Note: the PDK is modified. The flow below ran on ASAP7 with modified .lib files, in which the cells' delays, pin capacitances and power were randomly rescaled. The results are therefore not those of the original ASAP7. The other PDK files (.lef, .gds, wire RC) are unchanged.

==> config.mk <==
export PLATFORM = asap7
export DESIGN_NAME = fifo_stream_reader_flat
export DESIGN_NICKNAME = d
export VERILOG_FILES = /design/src/rtl/fifo_stream_reader_pkg.sv /design/src/rtl/fifo_stream_reader_if.sv /design/src/rtl/fifo_stream_reader_skid_buf.sv /design/src/rtl/fifo_stream_reader.sv /design/src/flat_wrapper.sv
export SDC_FILE = /design/constraint.sdc
export NUM_CORES = 1
export LEC_CHECK = 0
export ABC_CLOCK_PERIOD_IN_PS = 600
export BUFFER_PORTS_ARGS = -buffer_cell BUFx2_ASAP7_75t_R
export CORE_MARGIN = 1.5
export CORE_UTILIZATION = 40
export CORNER = WC
export CTS_BUF_LIST = BUFx8_ASAP7_75t_R
export DETAILED_ROUTE_END_ITERATION = 6
export PLACE_DENSITY_LB_ADDON = 0.08
export SYNTH_ARGS = -nofsm -noshare
export SYNTH_HDL_FRONTEND = slang
export SYNTH_SLANG_ARGS = --single-unit
export WC_NLDM_LIB_FILES = /design/modified/asap7sc7p5t_AO_RVT_SS_nldm_211120.lib /design/modified/asap7sc7p5t_INVBUF_RVT_SS_nldm_220122.lib /design/modified/asap7sc7p5t_OA_RVT_SS_nldm_211120.lib /design/modified/asap7sc7p5t_SIMPLE_RVT_SS_nldm_211120.lib /design/modified/asap7sc7p5t_SEQ_RVT_SS_nldm_220123.lib
==> constraint.sdc <==
# times in ps, capacitances in fF
create_clock -name clk -period 600 [get_ports clk]
set_input_delay 150 -clock clk [delete_from_list [all_inputs] [get_ports clk]]
set_output_delay 150 -clock clk [all_outputs]
set_load 3 [all_outputs]
==> src/rtl/fifo_stream_reader_pkg.sv <==
// Shared constants and types for the FIFO-to-stream reader.
package fifo_pkg;

    localparam int DEFAULT_WIDTH     = 8;
    localparam int DEFAULT_BURST_LEN = 4;

    typedef logic [15:0] count16_t;

    // Beat counter width; a single-word burst still needs one bit to exist.
    function automatic int beat_width(input int burst_len);
        return (burst_len > 1) ? $clog2(burst_len) : 1;
    endfunction

endpackage

==> src/rtl/fifo_stream_reader_if.sv <==
// FIFO read port plus output stream, bundled for the reader and its environment.
interface fifo_stream_reader_if
    import fifo_pkg::*;
#(
    parameter int WIDTH = DEFAULT_WIDTH
) ();

    logic             fifo_empty;
    logic [WIDTH-1:0] fifo_data;
    logic             fifo_rd_en;

    // Stream handshake: a word moves on every clock edge where m_valid and
    // m_ready are both high. Once m_valid rises it stays high, with m_data and
    // m_last unchanged, until that transfer happens; m_valid never waits on m_ready.
    logic             m_valid;
    logic             m_ready;
    logic [WIDTH-1:0] m_data;
    logic             m_last;

    modport master (
        input  fifo_empty, fifo_data, m_ready,
        output fifo_rd_en, m_valid, m_data, m_last
    );

    modport slave (
        output fifo_empty, fifo_data, m_ready,
        input  fifo_rd_en, m_valid, m_data, m_last
    );

endinterface

==> src/rtl/fifo_stream_reader_skid_buf.sv <==
// Two-entry in-order buffer between the FIFO read data and the output stream.
module stream_skid_buf
    import fifo_pkg::*;
#(
    parameter int WIDTH = DEFAULT_WIDTH
) (
    input  logic             clk,
    input  logic             rst,
    input  logic             push,
    input  logic [WIDTH-1:0] push_data,
    input  logic             pop,
    output logic [1:0]       occ,
    output logic [WIDTH-1:0] head_data
);

    logic [WIDTH-1:0] mem [2];
    logic             wr_ptr;
    logic             rd_ptr;
    logic [1:0]       occ_q;
    logic             pop_ok;
    logic             push_ok;

    // The issuer never oversubscribes; these guards only keep the pointers sane.
    assign pop_ok  = pop & (occ_q != 2'd0);
    assign push_ok = push & ((occ_q != 2'd2) | pop_ok);

    always_ff @(posedge clk or negedge rst) begin
        if (!rst) begin
            mem[0] <= '0;
            mem[1] <= '0;
            wr_ptr <= 1'b0;
            rd_ptr <= 1'b0;
            occ_q  <= 2'd0;
        end else begin
            if (push_ok) begin
                mem[wr_ptr] <= push_data;
                wr_ptr      <= ~wr_ptr;
            end
            if (pop_ok) begin
                rd_ptr <= ~rd_ptr;
            end
            occ_q <= occ_q + {1'b0, push_ok} - {1'b0, pop_ok};
        end
    end

    assign occ       = occ_q;
    assign head_data = mem[rd_ptr];

endmodule

==> src/rtl/fifo_stream_reader.sv <==
// Reads a synchronous FIFO and presents its words as a valid/ready stream
// with burst framing (m_last) and a running transfer count.
module fifo_stream_reader
    import fifo_pkg::*;
#(
    parameter int WIDTH     = DEFAULT_WIDTH,
    parameter int BURST_LEN = DEFAULT_BURST_LEN
) (
    input  logic                        clk,
    input  logic                        rst,
    input  logic                        enable,
    fifo_stream_reader_if.master        bus,
    output count16_t                    words_sent
);

    localparam int                BEAT_W    = beat_width(BURST_LEN);
    localparam logic [BEAT_W-1:0] LAST_BEAT = BEAT_W'(BURST_LEN - 1);

    logic              run_q;
    logic              inflight_q;
    logic [BEAT_W-1:0] beat_q;
    count16_t          sent_q;
    logic [1:0]        occ;
    logic [2:0]        pending;
    logic              xfer;
    logic              room;
    logic              rd_en;
    logic [WIDTH-1:0]  head_data;

    assign xfer    = bus.m_valid & bus.m_ready;
    assign pending = {1'b0, occ} + {2'b0, inflight_q};

    // A read is safe if the word it returns will find a free slot, counting
    // the word already in flight and any slot freed by this cycle's transfer.
    assign room  = (pending < 3'd2) | ((pending == 3'd2) & xfer);
    // run_q holds reads off until the first edge after reset is released.
    assign rd_en = run_q & enable & ~bus.fifo_empty & room;

    always_ff @(posedge clk or negedge rst) begin
        if (!rst) begin
            run_q      <= 1'b0;
            inflight_q <= 1'b0;
            beat_q     <= '0;
            sent_q     <= '0;
        end else begin
            run_q      <= 1'b1;
            inflight_q <= rd_en;
            if (xfer) begin
                beat_q <= (beat_q == LAST_BEAT) ? '0 : beat_q + 1'b1;
                sent_q <= sent_q + 16'd1;
            end
        end
    end

    stream_skid_buf #(
        .WIDTH (WIDTH)
    ) u_buf (
        .clk       (clk),
        .rst       (rst),
        .push      (inflight_q),
        .push_data (bus.fifo_data),
        .pop       (xfer),
        .occ       (occ),
        .head_data (head_data)
    );

    assign bus.fifo_rd_en = rd_en;
    assign bus.m_valid    = (occ != 2'd0);
    assign bus.m_data     = head_data;
    assign bus.m_last     = bus.m_valid & (beat_q == LAST_BEAT);
    assign words_sent     = sent_q;

endmodule

==> src/flat_wrapper.sv <==
// flat-port wrapper written by rule: the top's interface ports become plain ports
module fifo_stream_reader_flat import fifo_pkg::*;
#(
    parameter int WIDTH     = DEFAULT_WIDTH,
    parameter int BURST_LEN = DEFAULT_BURST_LEN
)
  (clk, rst, enable, words_sent, bus_fifo_empty, bus_fifo_data, bus_m_ready, bus_fifo_rd_en, bus_m_valid, bus_m_data, bus_m_last);
  fifo_stream_reader_if #(.WIDTH(WIDTH)) bus_i ();
  input  logic clk;
  input  logic rst;
  input  logic enable;
  output count16_t words_sent;
  input wire logic [$bits(bus_i.fifo_empty)-1:0] bus_fifo_empty;
  input wire logic [$bits(bus_i.fifo_data)-1:0] bus_fifo_data;
  input wire logic [$bits(bus_i.m_ready)-1:0] bus_m_ready;
  output wire logic [$bits(bus_i.fifo_rd_en)-1:0] bus_fifo_rd_en;
  output wire logic [$bits(bus_i.m_valid)-1:0] bus_m_valid;
  output wire logic [$bits(bus_i.m_data)-1:0] bus_m_data;
  output wire logic [$bits(bus_i.m_last)-1:0] bus_m_last;
  assign bus_i.fifo_empty = bus_fifo_empty;
  assign bus_i.fifo_data = bus_fifo_data;
  assign bus_i.m_ready = bus_m_ready;
  assign bus_fifo_rd_en = bus_i.fifo_rd_en;
  assign bus_m_valid = bus_i.m_valid;
  assign bus_m_data = bus_i.m_data;
  assign bus_m_last = bus_i.m_last;
  fifo_stream_reader #(.WIDTH(WIDTH), .BURST_LEN(BURST_LEN)) u_core (.clk(clk), .rst(rst), .enable(enable), .bus(bus_i), .words_sent(words_sent));
endmodule
==> asap7_excerpts/config.mk <==
# Some lines of asap7/config.mk
# A value set with ?= is a default, which the design's own settings replace.
export DONT_USE_CELLS          = *x1p*_ASAP7* *xp*_ASAP7*
export DONT_USE_CELLS          += SDF* ICG*
export PLACE_DENSITY ?= 0.60
export MIN_ROUTING_LAYER       ?= M2
export MIN_CLK_ROUTING_LAYER   ?= M4
export MAX_ROUTING_LAYER       ?= M7
==> asap7_excerpts/tech.lef <==
# Some lines of asap7/lef/asap7_tech_1x_201209.lef
LAYER M1
  TYPE ROUTING ;
  DIRECTION VERTICAL ;
  PITCH 0.036 ;
  WIDTH 0.018 ;
END M1
LAYER M2
  TYPE ROUTING ;
  DIRECTION HORIZONTAL ;
  WIDTH 0.018 ;
  PITCH 0.045 0.036 ;
END M2
LAYER M3
  TYPE ROUTING ;
  DIRECTION VERTICAL ;
  PITCH 0.036 ;
  WIDTH 0.018 ;
END M3
LAYER M4
  TYPE ROUTING ;
  DIRECTION HORIZONTAL ;
  PITCH 0.048 ;
  WIDTH 0.024 ;
END M4
LAYER M5
  TYPE ROUTING ;
  DIRECTION VERTICAL ;
  PITCH 0.048 ;
  WIDTH 0.024 ;
END M5
LAYER M6
  TYPE ROUTING ;
  DIRECTION HORIZONTAL ;
  PITCH 0.064 ;
  WIDTH 0.032 ;
END M6
LAYER M7
  TYPE ROUTING ;
  DIRECTION VERTICAL ;
  PITCH 0.064 ;
  WIDTH 0.032 ;
  TYPE ROUTING ;
  DIRECTION VERTICAL ;
END M7
# Some lines of asap7/lef/asap7sc7p5t_28_R_1x_220121a.lef
SITE asap7sc7p5t
  CLASS CORE ;
  SIZE 0.054 BY 0.270 ;
END asap7sc7p5t
==> asap7_excerpts/setRC.tcl <==
# Some lines of asap7/setRC.tcl
# Resistance in kohm and capacitance in fF, per um of wire. Final timing uses extracted values instead.
set_layer_rc -layer M2 -resistance 4.62311E-02 -capacitance 1.84542E-01
set_layer_rc -layer M3 -resistance 3.63251E-02 -capacitance 1.53955E-01
set_layer_rc -layer M4 -resistance 2.03083E-02 -capacitance 1.89434E-01
set_layer_rc -layer M5 -resistance 1.93005E-02 -capacitance 1.71593E-01
set_layer_rc -layer M6 -resistance 1.18619E-02 -capacitance 1.76146E-01
set_layer_rc -layer M7 -resistance 1.25311E-02 -capacitance 1.47030E-01
set_wire_rc -signal -resistance 3.23151E-02 -capacitance 1.73323E-01
set_wire_rc -clock -resistance 5.13971E-02 -capacitance 1.44549E-01
==> asap7_excerpts/modified/cells.lib <==
/* modified .lib (not the original values) */
/* Excerpt of the modified library that the flow read. Cells: for some kinds of gate, the type with
   the most instances after synthesis of run 1. It also covers part of the worst setup path after
   layout of run 1. Some of that path's arcs have their delay table, with only the index points near
   the path's slews and loads. Of an arc's conditions, only those that set its delay on the path are
   kept. The other tables are samples, cut to their first index points. All files have the units and
   conditions of the first. Other cells, attributes and tables are omitted. */
/* /design/modified/asap7sc7p5t_AO_RVT_SS_nldm_211120.lib (modified) */
library (asap7sc7p5t_AO_RVT_SS_nldm_211120) {
  delay_model : table_lookup;
  capacitive_load_unit (1,ff);
  leakage_power_unit : "1pW";
  time_unit : "1ps";
  voltage_unit : "1V";
  nom_voltage : 0.63;
  lu_table_template (delay_template_7x7_x1) {
    variable_1 : input_net_transition;
    variable_2 : total_output_net_capacitance;
  }
  cell (AO21x1_ASAP7_75t_R) {
    area : 0.08748;
    leakage_power () {
      value : 909.475;
    }
    pin (Y) {
      direction : output;
      function : "(A1 * A2) + (B)";
      timing () {
        related_pin : "A1";
        timing_sense : positive_unate;
        timing_type : combinational;
        cell_rise (delay_template_7x7_x1) {
          index_1 ("5, 10, 20");
          index_2 ("0.72, 1.44");
          values ( \
            "13.4917, 16.3627", \
            "14.1821, 17.0548", \
            "15.5175, 18.3714" \
          );
        }
      }
    }
    pin (A1) {
      direction : input;
      capacitance : 0.43733;
    }
    pin (A2) {
      direction : input;
      capacitance : 0.449014;
    }
    pin (B) {
      direction : input;
      capacitance : 0.44977;
    }
  }
}
/* /design/modified/asap7sc7p5t_INVBUF_RVT_SS_nldm_220122.lib (modified) */
library (asap7sc7p5t_INVBUF_RVT_SS_nldm_211120) {
  lu_table_template (delay_template_7x7_x1) {
    variable_1 : input_net_transition;
    variable_2 : total_output_net_capacitance;
  }
  cell (BUFx2_ASAP7_75t_R) {
    area : 0.0729;
    pin (Y) {
      direction : output;
      function : "A";
      timing () {
        related_pin : "A";
        timing_sense : positive_unate;
        timing_type : combinational;
        cell_rise (delay_template_7x7_x1) {
          index_1 ("10, 20");
          index_2 ("1.44, 2.88, 5.76");
          values ( \
            "24.4629, 29.4118, 38.3037", \
            "27.8042, 32.7085, 41.7011" \
          );
        }
      }
    }
    pin (A) {
      direction : input;
      capacitance : 0.55715;
    }
  }
  cell (BUFx3_ASAP7_75t_R) {
    area : 0.08748;
    leakage_power () {
      value : 1753.89;
    }
    pin (Y) {
      direction : output;
      function : "A";
    }
    pin (A) {
      direction : input;
      capacitance : 0.646478;
    }
  }
  cell (INVx1_ASAP7_75t_R) {
    area : 0.04374;
    leakage_power () {
      value : 530.369;
    }
    pin (Y) {
      direction : output;
      function : "!A";
      timing () {
        related_pin : "A";
        timing_sense : negative_unate;
        timing_type : combinational;
        cell_rise (delay_template_7x7_x1) {
          index_1 ("5, 10");
          index_2 ("0.72, 1.44");
          values ( \
            "7.94882, 11.6986", \
            "9.3644, 13.1401" \
          );
        }
      }
    }
    pin (A) {
      direction : input;
      capacitance : 0.486163;
    }
  }
}
/* /design/modified/asap7sc7p5t_OA_RVT_SS_nldm_211120.lib (modified) */
library (asap7sc7p5t_OA_RVT_SS_nldm_211120) {
  lu_table_template (delay_template_7x7_x1) {
    variable_1 : input_net_transition;
    variable_2 : total_output_net_capacitance;
  }
  power_lut_template (power_template_7x7_x1) {
    variable_1 : input_transition_time;
    variable_2 : total_output_net_capacitance;
  }
  cell (OA21x2_ASAP7_75t_R) {
    area : 0.10206;
    leakage_power () {
      value : 2370.9;
    }
    pin (Y) {
      direction : output;
      function : "(A1 * B) + (A2 * B)";
      timing () {
        related_pin : "B";
        timing_sense : positive_unate;
        timing_type : combinational;
        when : "(A1 * !A2)";
        cell_rise (delay_template_7x7_x1) {
          index_1 ("20, 40");
          index_2 ("1.44, 2.88");
          values ( \
            "31.3618, 36.5183", \
            "35.7669, 40.9203" \
          );
        }
      }
      internal_power () {
        related_pin : "B";
        when : "(!A1 * A2)";
        rise_power (power_template_7x7_x1) {
          index_1 ("5, 10");
          index_2 ("1.44, 2.88, 5.76");
          values ( \
            "0.148666, 0.155197, 0.161282", \
            "0.146586, 0.152887, 0.159076" \
          );
        }
      }
    }
    pin (A1) {
      direction : input;
      capacitance : 0.487355;
    }
    pin (A2) {
      direction : input;
      capacitance : 0.515778;
    }
    pin (B) {
      direction : input;
      capacitance : 0.505028;
    }
  }
}
/* /design/modified/asap7sc7p5t_SIMPLE_RVT_SS_nldm_211120.lib (modified) */
library (asap7sc7p5t_SIMPLE_RVT_SS_nldm_211120) {
  lu_table_template (delay_template_7x7_x1) {
    variable_1 : input_net_transition;
    variable_2 : total_output_net_capacitance;
  }
  power_lut_template (power_template_7x7_x1) {
    variable_1 : input_transition_time;
    variable_2 : total_output_net_capacitance;
  }
  cell (AND2x2_ASAP7_75t_R) {
    area : 0.08748;
    leakage_power () {
      value : 1851.94;
    }
    pin (Y) {
      direction : output;
      function : "(A * B)";
      timing () {
        related_pin : "A";
        timing_sense : positive_unate;
        timing_type : combinational;
        cell_rise (delay_template_7x7_x1) {
          index_1 ("5, 10, 20");
          index_2 ("1.44, 2.88, 5.76");
          values ( \
            "15.5824, 18.7068, 24.2099", \
            "16.3676, 19.4905, 24.9974", \
            "17.8102, 20.9233, 26.4285" \
          );
        }
      }
    }
    pin (A) {
      direction : input;
      capacitance : 0.416171;
    }
    pin (B) {
      direction : input;
      capacitance : 0.456061;
    }
  }
  cell (NAND2x1_ASAP7_75t_R) {
    area : 0.08748;
    leakage_power () {
      value : 785.323;
    }
    pin (Y) {
      direction : output;
      function : "(!A) + (!B)";
      timing () {
        related_pin : "A";
        timing_sense : negative_unate;
        timing_type : combinational;
        cell_rise (delay_template_7x7_x1) {
          index_1 ("80, 160");
          index_2 ("0.72, 1.44, 2.88");
          values ( \
            "30.3109, 36.5365, 46.7483", \
            "41.1768, 49.7182, 63.6039" \
          );
        }
      }
    }
    pin (A) {
      direction : input;
      capacitance : 0.897152;
    }
    pin (B) {
      direction : input;
      capacitance : 0.896711;
    }
  }
  cell (NOR2x1_ASAP7_75t_R) {
    area : 0.08748;
    leakage_power () {
      value : 1068.5;
    }
    pin (Y) {
      direction : output;
      function : "(!A * !B)";
      timing () {
        related_pin : "A";
        timing_sense : negative_unate;
        timing_type : combinational;
        cell_rise (delay_template_7x7_x1) {
          index_1 ("5, 10, 20");
          index_2 ("0.72, 1.44");
          values ( \
            "7.53014, 10.0412", \
            "8.41147, 10.9412", \
            "9.93719, 12.4858" \
          );
        }
      }
    }
    pin (A) {
      direction : input;
      capacitance : 0.714556;
    }
    pin (B) {
      direction : input;
      capacitance : 0.726297;
    }
  }
  cell (OR3x1_ASAP7_75t_R) {
    area : 0.08748;
    leakage_power () {
      value : 889.288;
    }
    pin (Y) {
      direction : output;
      function : "(A) + (B) + (C)";
      timing () {
        related_pin : "A";
        timing_sense : positive_unate;
        timing_type : combinational;
        cell_rise (delay_template_7x7_x1) {
          index_1 ("5, 10");
          index_2 ("0.72, 1.44, 2.88");
          values ( \
            "11.1655, 13.9941, 19.4143", \
            "12.1777, 15.0202, 20.4659" \
          );
        }
      }
    }
    pin (A) {
      direction : input;
      capacitance : 0.560163;
    }
    pin (B) {
      direction : input;
      capacitance : 0.521121;
    }
    pin (C) {
      direction : input;
      capacitance : 0.521652;
    }
  }
  cell (TIEHIx1_ASAP7_75t_R) {
    area : 0.04374;
    leakage_power () {
      value : 0.665827;
    }
    pin (H) {
      direction : output;
      function : "1";
    }
  }
  cell (XNOR2x2_ASAP7_75t_R) {
    area : 0.16038;
    leakage_power () {
      value : 3443.96;
    }
    pin (Y) {
      direction : output;
      function : "(A * B) + (!A * !B)";
      timing () {
        related_pin : "A";
        timing_sense : positive_unate;
        timing_type : combinational;
        when : "B";
        cell_rise (delay_template_7x7_x1) {
          index_1 ("5, 10, 20");
          index_2 ("1.44, 2.88");
          values ( \
            "19.0133, 22.5222", \
            "19.8023, 23.3125", \
            "21.3575, 24.8612" \
          );
        }
      }
      internal_power () {
        related_pin : "B";
        when : "!A";
        rise_power (power_template_7x7_x1) {
          index_1 ("5, 10, 20");
          index_2 ("1.44, 2.88");
          values ( \
            "0.440269, 0.44655", \
            "0.43624, 0.442389", \
            "0.432266, 0.438451" \
          );
        }
      }
    }
    pin (A) {
      direction : input;
      capacitance : 0.947301;
    }
    pin (B) {
      direction : input;
      capacitance : 0.901731;
    }
  }
}
/* /design/modified/asap7sc7p5t_SEQ_RVT_SS_nldm_220123.lib (modified) */
library (asap7sc7p5t_SEQ_RVT_SS_nldm_220123) {
  lu_table_template (delay_template_7x7) {
    variable_1 : input_net_transition;
    variable_2 : total_output_net_capacitance;
  }
  power_lut_template (passive_power_template_7x1) {
    variable_1 : input_transition_time;
  }
  cell (DFFASRHQNx1_ASAP7_75t_R) {
    area : 0.37908;
    leakage_power () {
      value : 3043.34;
    }
    pin (QN) {
      direction : output;
      function : "IQN";
      timing () {
        related_pin : "CLK";
        timing_sense : non_unate;
        timing_type : rising_edge;
        cell_fall (delay_template_7x7) {
          index_1 ("20, 40, 80");
          index_2 ("11.52, 23.04");
          values ( \
            "110.609, 150.156", \
            "115.325, 154.858", \
            "122.858, 162.357" \
          );
        }
      }
    }
    pin (CLK) {
      direction : input;
      capacitance : 0.364545;
      internal_power () {
        when : "(!D * !RESETN * !SETN * !QN)";
        rise_power (passive_power_template_7x1) {
          index_1 ("5, 10");
          values ( \
            "0.208023, 0.206482" \
          );
        }
      }
    }
    pin (D) {
      direction : input;
      capacitance : 0.443361;
    }
    pin (RESETN) {
      direction : input;
      capacitance : 0.591381;
    }
    pin (SETN) {
      direction : input;
      capacitance : 0.862184;
    }
    ff (IQN,IQNN) {
      clear : "!SETN";
      clocked_on : "CLK";
      next_state : "!D";
      preset : "!RESETN";
    }
  }
}
Results with the modified .lib:
# The excerpt's cells in the synthesized netlist of run 1
# synth_cell_usage
cell	count	total_area_um2
DFFASRHQNx1	40	15.163
INVx1	31	1.356
OA21x2	25	2.552
NAND2x1	24	2.100
XNOR2x2	15	2.406
OR3x1	9	0.787
AND2x2	5	0.437
AO21x1	4	0.350
BUFx3	4	0.350
NOR2x1	3	0.262
BUFx2	3	0.219
TIEHIx1	1	0.044
types not in the excerpt (10)	23	2.960
all cells	187	28.985

# Slew, load and delay along the final worst setup path of run 1
# Extracted parasitics: loads include the wires, and delays are computed at the effective capacitance, not at the whole load.
# layout_path_start
kind	register -> output
launch_clk_at_ps	61.7
# layout_path_arcs
cell	pins	edges	input_wire_delay_ps	input_transition_ps	fanout	load_cap_fF	arc_delay_ps
DFFASRHQNx1	CLK->QN	rise->fall	0.0	20.0	17	13.99	118.4
NAND2x1	A->Y	fall->rise	1.6	116.3	1	0.58	33.8
OA21x2	B->Y	rise->rise	0.0	35.4	1	0.57	31.6
BUFx2	A->Y	rise->rise	0.0	16.3	1	3.14	32.1
# layout_capture
t_arrival_ps	279.7
t_required_ps	450.0
path_slack_ps	170.3

Results with the modified .lib:
==> results of run 1 <==
==> through the flow <==
step / hold WS, ps / worst slack [ps] / utilization [%]
floorplan: 62.8 / 243 / -
global placement: 54.3 / 174 / 48.9
detailed placement: 55.7 / 171 / 48.9
CTS: 55.5 / 167 / 50.4
global route: 59.8 / 159 / 50.4
finish: 54.6 / 170 / 50.4
==> critical path, delay by kind of cell, from the launching register on <==
kind,cells,cell delay [ps]
AND/OR/NAND/NOR,1,34
buffers and inverters,1,32
AO/OA/AOI/OAI,1,32
flip-flops,1,118
==> report_power, final <==
| part | switching, W | internal [W] |
|---|---|---|
| clock network | 0.0000197 | 0.0000256 |
| logic | 0.0000462 | 0.0000679 |
| registers | 0.0000226 | 0.0000914 |
==> cells by family after synthesis <==
logic type / share of synthesized area, %
AND/OR/NAND/NOR: 16.9
AO/OA/AOI/OAI: 12.8
XOR/XNOR: 10.7
buffers and inverters: 7.14
other: 0.151
flip-flops: 52.3
==> area by class of cell <==
class | instances | area (um^2) | area share, %
inverter | 31 | 1.36 | 3.79
sequential | 40 | 15.2 | 42.4
tap | 62 | 1.81 | 5.06
timing repair buffer | 39 | 2.84 | 7.95
tie | 41 | 1.79 | 5.01
clock inverter | 3 | 0.219 | 0.611
clock buffer | 5 | 0.875 | 2.45
multi-input combinational | 107 | 11.7 | 32.7
==> worst min-delay path by stage <==
stage	slack, ps	cells past startpoint	end
after floorplan	63	2	u_core.inflight_q$_DFF_PN0_
after global placement	54	2	u_core.inflight_q$_DFF_PN0_
after detailed placement	56	2	u_core.inflight_q$_DFF_PN0_
after CTS	56	2	u_core.inflight_q$_DFF_PN0_
after global routing	60	2	u_core.inflight_q$_DFF_PN0_
final	55	2	u_core.inflight_q$_DFF_PN0_
==> cell usage in the layout (no fill, tap or decap) <==
| cell | count |
|---|---|
| OR5x1 | 3 |
| AND3x1 | 1 |
| OR4x1 | 6 |
| INVx5 | 1 |
| AND2x2 | 5 |
| OAI21x1 | 2 |
| NOR2x1 | 3 |
| DFFASRHQNx1 | 40 |
| TIEHIx1 | 41 |
| OA21x2 | 25 |
| AO211x2 | 2 |
| XOR2x2 | 1 |
| NAND2x1 | 24 |
| AO21x1 | 4 |
| INVx1 | 31 |
| BUFx2 | 39 |
| XNOR2x2 | 15 |
| XNOR2x1 | 3 |
| OR2x2 | 3 |
| AOI21x1 | 1 |
| INVx2 | 2 |
| BUFx8 | 5 |
| OR3x1 | 9 |
==> metal layers <==
layer	vias up	part of all wire (%)	global-route usage, %
M2	968	40	9.68
M7	-	0	0
M4	24	7.8	2.05
M6	0	0	0
M1	698	-	-
M3	76	47	8.93
M5	0	4.2	1.72
==> registers in the layout (all words and copies together) (netlist names) <==
name	count
u_core.beat_q	2
u_core.inflight_q	1
u_core.run_q	1
u_core.u_buf.mem	16
u_core.u_buf.occ	2
u_core.u_buf.rd_ptr	1
u_core.u_buf.wr_ptr	1
u_core.words_sent	16
==> impl_metrics.csv, run 1 <==
group,metric,value,unit
run_status,status,"finished, final reports clean",
power_and_ir_drop,p_total,0.000274,W
die,fp.dieArea,133,um^2
clocking,cts_tree,"done",
timing,layout_worst_path_cycle_share,71.6,%
die,rows,31,
synth,synth_top_area_share,52.3,%
synth,synth_warnings,1,
clocking,post-cts-setup-buffer-count,0,
timing,timing.setup.tns,0,ps
drt,drt-vias-per-instance,5.38,
finish,diodes,0,
critical_path,worst-setup-path-type,"flip-flop to output port",
clocking,clockRootBuffer,"BUFx8",
timing,rsz0062_at_grt,"no",
synth,synth_top_cell_by_area,"DFFASRHQNx1",
critical_path,setup.worst_path.end,"bus_m_data[7]",
synth,syn_area_per_cell,0.155,um^2
timing,slew_headroom,32.7,%
critical_path,cp-end-kind,"output port",
critical_path,slowest_delay,118,ps
synth,synthTopCellsByArea,"DFFASRHQNx1 (52%), OA21x2 (8.8%), XNOR2x2 (8.3%)",
clocking,cts.path.max_buffers,2,
drt,ant_nets,0,
finish,fill_cells,420,
timing,max_freq,2330,MHz
power_and_ir_drop,p_leak,234,nW
critical_path,r2r_start,"u_core.u_buf.occ[0]$_DFF_PN0_",
timing,fin_skew,2.45,ps
critical_path,reg2reg_depth,4,
drt,drcViolationCount,0,
synth,seq_area_frac_synth,52.3,%
drt,via_count,1766,
finish,layout.cells.non_filler,328,
synth,synth_ff_type,"DFFASRHQNx1",
drt,drt_wl_total,472,um
drt,drt_iter0_drc,19,
placed_design,dp_hpwl,340,um
clocking,cts_resized,0,
die,ios,40,
synth,yosysMostFrequentCell,"DFFASRHQNx1",
die,start_util,40.8,%
grt,grt_pass1_vias,1736,
power_and_ir_drop,power_density,7650,mW/mm^2
synth,synth_seq_cells,40,
timing,tightest_slew,215,ps
timing,setup_viol_count_final,0,
grt,grt_usage,4.57,%
critical_path,path_max_fanout,17,
grt,overflow,0,
synth,syn_inst,187,
timing,min_period,430,ps
flow_run,drv_cap,0,
synth,yosys-top-cells-count,"DFFASRHQNx1 (40), INVx1 (31), OA21x2 (25)",
timing,finalHoldViolCount,0,
finish,nets,278,
critical_path,crit_chain,"NAND2x1, OA21x2, BUFx2",
clocking,tritoncts.num_buffers,5,
placed_design,gp_congestion,0.515,
finish,drive_gt1_share,36.8,%
synth,netlist_area,29.0,um^2
clocking,cts_max_level,2,
finish,fin_area,35.8,um^2
placed_design,placed_cell_area,34.7,um^2
drt,dr_wl_m4,37,um
power_and_ir_drop,ir_drop,1.92,mV
critical_path,cp_data_required_time,450,ps
critical_path,start_kind,"flip-flop",
placed_design,io_buffers,39,
finish,area_growth,23.4,%
grt,grt_pass1_wl,791,um
die,fp.dieH,11.5,um
critical_path,crit_start,"u_core.u_buf.rd_ptr$_DFFE_PN0P_",
clocking,cts.sinks,40,
critical_path,critPathSlowestCell,"DFFASRHQNx1",
timing,slew_violations,0,
die,core_area,71.0,um^2
drt,wl_per_cell,1.44,um
critical_path,cp.arrival,280,ps
die,die_x,11.5,um
clocking,clkTransAtPathRegs,20,ps
hold_path,hold_class,"flip-flop to flip-flop",
synth,synth-async-reset-ratio,100,%
critical_path,r2r_end,"u_core.words_sent[11]$_DFFE_PN0P_",
placed_design,dp.cells,320,
critical_path,r2r_setup_slack,321,ps
clocking,hold_buffers,0,
hold_path,hold_path.startpoint,"u_core.run_q$_DFF_PN0_",
grt,grt_max_degree,41,
drt,drt_first_pass_iters,2,
drt,m2_length,190,um
synth,synth_cell_type_count,22,
drt,wl_m3,224,um
clocking,clk_latency,62,ps
No activity file was read; power rests on OpenSTA's default activity.
==> run 2, diff against run 1 <==
ABC_CLOCK_PERIOD_IN_PS = 440   (was 600)
clock period = 440 ps   (was 600 ps; I/O delays follow)
Results with the modified .lib:
==> run 2 against run 1 <==
Net effect:
- cell area fell by 0.33%
- sequential power rose by 36%
- hold slack improved by 0.55 ps
- clock power rose by 25%
- critical path type unchanged
- largest cell class unchanged
- largest power group is now combinational cells
- highest routed layer unchanged
==> impl_metrics.csv, run 2 (synthesis gave the netlist of run 1 again) <==
group,metric,value,unit
finish,fin_area,35.6,um^2
drt,via_count,1755,
grt,grt_max_degree,41,
timing,timing.setup.tns,0,ps
grt,grt_pass1_vias,1660,
placed_design,dp_hpwl,331,um
placed_design,pre_cts_slack,92.6,ps
die,die_x,11.5,um
finish,diodes,0,
timing,layout_setup_ws,51.2,ps
clocking,clkTransAtPathRegs,19,ps
clocking,tritoncts.num_buffers,5,
drt,drt_iter0_drc,52,
timing,setup_viol_count_final,0,
critical_path,path_max_fanout,17,
critical_path,crit_start,"u_core.u_buf.rd_ptr$_DFFE_PN0P_",
grt,m3_usage,8.25,%
placed_design,gp_congestion,0.518,
placed_design,dp.cells,320,
clocking,cts.sinks,40,
clocking,hold_buffers,0,
timing,hold_ws,55.2,ps
run_status,status,"finished, final reports clean",
drt,drcViolationCount,0,
grt,m2_usage,9.88,%
timing,slew_headroom,31.8,%
finish,final_cell_mix,"TIEHIx1 (41), DFFASRHQNx1 (40), BUFx2 (39)",
timing,slew_violations,0,
finish,drive_gt1_share,36.2,%
critical_path,cp.arrival,279,ps
clocking,clk_latency,62,ps
drt,ant_nets,0,
placed_design,placed_cell_area,34.7,um^2
drt,drt-vias-per-instance,5.37,
power_and_ir_drop,power_density,10300,mW/mm^2
die,ios,40,
critical_path,cp_data_required_time,330,ps
drt,drt_first_pass_iters,2,
grt,grt_util_m4,2.29,%
timing,max_freq,2570,MHz
finish,layout_commonest_cell,"TIEHIx1",
critical_path,worst-setup-path-type,"flip-flop to output port",
timing,finalHoldViolCount,0,
power_and_ir_drop,p_leak,232,nW
drt,wl_per_cell,1.41,um
flow_run,drv_cap,0,
clocking,cts_tree,"done",
clocking,cts_max_level,2,
grt,grt_pass1_wl,767,um
timing,rsz0062_at_grt,"no",
finish,nets,278,
die,rows,31,
grt,busiest_layer,"M2",
die,core_area,71.0,um^2
power_and_ir_drop,ir_drop,2.13,mV
timing,tightest_slew,218,ps
critical_path,start_kind,"flip-flop",
hold_path,hold_path.startpoint,"u_core.run_q$_DFF_PN0_",
clocking,cts.path.max_buffers,2,
die,fp.dieH,11.5,um
timing,layout_worst_path_cycle_share,88.4,%
die,fp.dieArea,133,um^2
timing,fin_skew,2.70,ps
die,start_util,40.8,%
finish,area_growth,23.0,%
clocking,cts_resized,0,
critical_path,cp-end-kind,"output port",
clocking,post-cts-setup-buffer-count,0,
drt,drt_wl_total,462,um
finish,layout.cells.non_filler,327,
clocking,clockRootBuffer,"BUFx8",
timing,min_period,389,ps
finish,fill_cells,413,
hold_path,hold_class,"flip-flop to flip-flop",
placed_design,io_buffers,39,
grt,grt_usage,4.46,%
grt,overflow,0,
critical_path,r2r_start,"u_core.u_buf.occ[0]$_DFF_PN0_",
run 2: worst paths after layout:
kind	to	slack (ps)	cells past startpoint
hold / removal	u_core.inflight_q$_DFF_PN0_	55	2
min in group asynchronous	u_core.u_buf.mem[0]$_DFFE_PN0P_	100	1
setup / recovery	bus_m_data[7]	51	3
hold reg to reg	u_core.inflight_q$_DFF_PN0_	55	2
setup reg to reg	u_core.words_sent[11]$_DFFE_PN0P_	161	4
max in group asynchronous	u_core.u_buf.mem[2]$_DFFE_PN0P_	297	1
run 2: area by class of cell:
cell class / instances / area, um^2 / share of cell area (%)
Multi-Input combinational cell: 107 / 11.7 / 32.8
Timing Repair Buffer: 39 / 2.84 / 7.98
Clock buffer: 5 / 0.875 / 2.45
Tie cell: 41 / 1.79 / 5.03
Tap cell: 62 / 1.81 / 5.07
Sequential cell: 40 / 15.2 / 42.5
Clock inverter: 2 / 0.102 / 0.286
Inverter: 31 / 1.36 / 3.80
run 2: through the flow:
| stage | util (%) | total power, W |
|---|---|---|
| 2_1_floorplan | - | 0.000279 |
| 3_3_place_gp | 48.9 | 0.000314 |
| 3_5_place_dp | 48.9 | 0.000315 |
| 4_1_cts | 50.2 | 0.000372 |
| 5_1_grt | 50.2 | 0.000384 |
| 6_report | 50.2 | 0.000368 |
run 2: per-layer routing:
metal | wire length (um) | part of all wire, %
M2 | 191 | 41
M3 | 213 | 46
M4 | 38 | 8.2
M5 | 19 | 4.1
M6 | 0 | 0
M7 | 0 | 0
run 2: power breakdown:
part	leakage (nW)	switching [W]	internal (W)
clock	11.0	0.0000236	0.0000331
sequential	77.4	0.0000305	0.000125
combinational	144	0.0000631	0.0000926
run 2: worst max-delay path: stages, from the launching register on:
cell         delay, ps
DFFASRHQNx1        117
NAND2x1             34
OA21x2              32
BUFx2               32
==> run 3, diff against run 2 <==
CORE_UTILIZATION = 50   (was 40)
GPL_ROUTABILITY_DRIVEN = 0   (was unset)
Results with the modified .lib:
==> run 3 against run 2 <==
Net effect:
- fmax rose by 0.33%
- total power grew 2.3%
- clock-buffer cell count rose by 1
- critical path depth unchanged
- non-clock buffer count unchanged
- via count up 2.7%
- hold slack worse by 0.35 ps
- sequential share of layout area rose by 0.087 points
- critical path type unchanged
- largest cell class unchanged
==> impl_metrics.csv, run 3 (synthesis gave the netlist of run 1 again) <==
group,metric,value,unit
grt,grt_max_degree,41,
timing,rsz0062_at_grt,"no",
drt,dr_wl_m4,38,um
critical_path,r2r_start,"u_core.u_buf.occ[0]$_DFF_PN0_",
critical_path,cp-end-kind,"output port",
critical_path,r2r_setup_slack,161,ps
drt,drcViolationCount,0,
hold_path,hold_path.startpoint,"u_core.run_q$_DFF_PN0_",
critical_path,start_kind,"flip-flop",
critical_path,critPathSlowestCell,"DFFASRHQNx1",
die,core_area,55.1,um^2
finish,multiInputGateArea,11.7,um^2
grt,grt_pass1_wl,770,um
critical_path,path_max_fanout,17,
timing,layout_setup_ws,52.5,ps
drt,via_count,1802,
die,fp.dieH,10.6,um
drt,wl_m3,214,um
critical_path,slowest_delay,118,ps
power_and_ir_drop,p_leak,234,nW
flow_run,drv_cap,0,
clocking,clkTransAtPathRegs,20,ps
finish,nets,278,
finish,diodes,0,
critical_path,crit_chain,"NAND2x1, OA21x2, BUFx2",
finish,area_growth,22.7,%
timing,slew_violations,0,
clocking,clockRootBuffer,"BUFx8",
grt,grt_usage,5.27,%
clocking,clk_latency,62,ps
drt,drt-vias-per-instance,5.63,
timing,min_period,387,ps
finish,fill_cells,335,
die,rows,27,
power_and_ir_drop,ir_drop,2.52,mV
timing,layout_worst_path_cycle_share,88.1,%
clocking,tritoncts.num_buffers,5,
timing,setup_viol_count_final,0,
clocking,cts_max_level,2,
critical_path,cp_data_required_time,330,ps
hold_path,hold_end,"u_core.inflight_q$_DFF_PN0_",
die,ios,40,
drt,drt_first_pass_iters,2,
critical_path,r2r_end,"u_core.words_sent[11]$_DFFE_PN0P_",
grt,grt_pass1_vias,1723,
critical_path,crit_family,"flip-flops",
timing,timing.setup.tns,0,ps
critical_path,worst-setup-path-type,"flip-flop to output port",
timing,slew_headroom,33.2,%
drt,wl_per_cell,1.44,um
die,die_x,10.6,um
drt,drt_iter0_drc,35,
placed_design,dp_hpwl,336,um
clocking,cts.sinks,40,
clocking,hold_buffers,0,
hold_path,min_path_cells,2,
critical_path,reg2reg_depth,4,
timing,finalHoldViolCount,0,
drt,drt_wl_total,461,um
finish,layout_commonest_cell,"TIEHIx1",
clocking,post-cts-setup-buffer-count,0,
timing,tightest_slew,214,ps
hold_path,hold_class,"flip-flop to flip-flop",
timing,max_freq,2580,MHz
clocking,cts_tree,"done",
timing,fin_skew,2.50,ps
clocking,cts.path.max_buffers,2,
finish,final_cell_mix,"TIEHIx1 (41), DFFASRHQNx1 (40), BUFx2 (39)",
placed_design,pre_cts_slack,92.4,ps
finish,final-seq-area,15.2,um^2
die,fp.dieArea,113,um^2
run_status,status,"finished, final reports clean",
placed_design,io_buffers,39,
drt,ant_nets,0,
die,start_util,52.6,%
clocking,cts_resized,0,
power_and_ir_drop,power_density,10600,mW/mm^2
finish,drive_gt1_share,36.1,%
critical_path,cp.arrival,277,ps
grt,overflow,0,
drt,m2_length,181,um
critical_path,crit_buf_inv,1,
## run 3: worst max path at each step
stage / from / to / depth (start not counted)
final: u_core.u_buf.rd_ptr$_DFFE_PN0P_ / bus_m_data[7] / 3
after global routing: u_core.u_buf.rd_ptr$_DFFE_PN0P_ / bus_m_data[7] / 3
after CTS: u_core.u_buf.rd_ptr$_DFFE_PN0P_ / bus_m_data[7] / 3
after detailed placement: bus_m_ready / bus_fifo_rd_en / 5
after global placement: bus_m_ready / bus_fifo_rd_en / 5
after floorplan: u_core.u_buf.rd_ptr$_DFFE_PN0P_ / bus_m_data[6] / 4
## run 3: per-layer routing
layer  global-route usage, %  part of all wire (%)
M2                      11.4                    39
M3                      10.1                    46
M4                      2.31                   8.2
M5                      2.05                   5.6
M6                         0                     0
M7                         0                     0
## run 3: worst reg2reg max path, stage delays in order, from the launching register on
cell	delay [ps]
DFFASRHQNx1	88
AND2x2	31
OR5x1	68
OR5x1	48
XNOR2x2	26
## run 3: area by class of cell
class,instances,area share (%)
inverters,31,3.81
well taps,54,4.43
tie cells,41,5.04
clock inverters,2,0.246
repair buffers,39,7.99
flip-flops and latches,40,42.6
clock buffers,6,2.95
multi-input cells,107,32.9
## run 3: report_power, final
group	leakage (nW)	internal (W)	switching, W
Combinational	144	0.0000926	0.0000637
Clock	12.8	0.0000392	0.0000249
Sequential	77.4	0.000125	0.0000308
## run 3: stage by stage
stage / hold slack, ps / util, % / instance area [um^2] / cells / total power (W)
2_1_floorplan: 62.8 / - / 30.7 / 227 / 0.000279
3_3_place_gp: 54.6 / 62.5 / 34.4 / 312 / 0.000314
3_5_place_dp: 55.0 / 62.5 / 34.4 / 312 / 0.000315
4_1_cts: 54.9 / 64.6 / 35.6 / 320 / 0.000379
5_1_grt: 58.1 / 64.6 / 35.6 / 320 / 0.000391
6_report: 54.8 / 64.6 / 35.6 / 320 / 0.000376
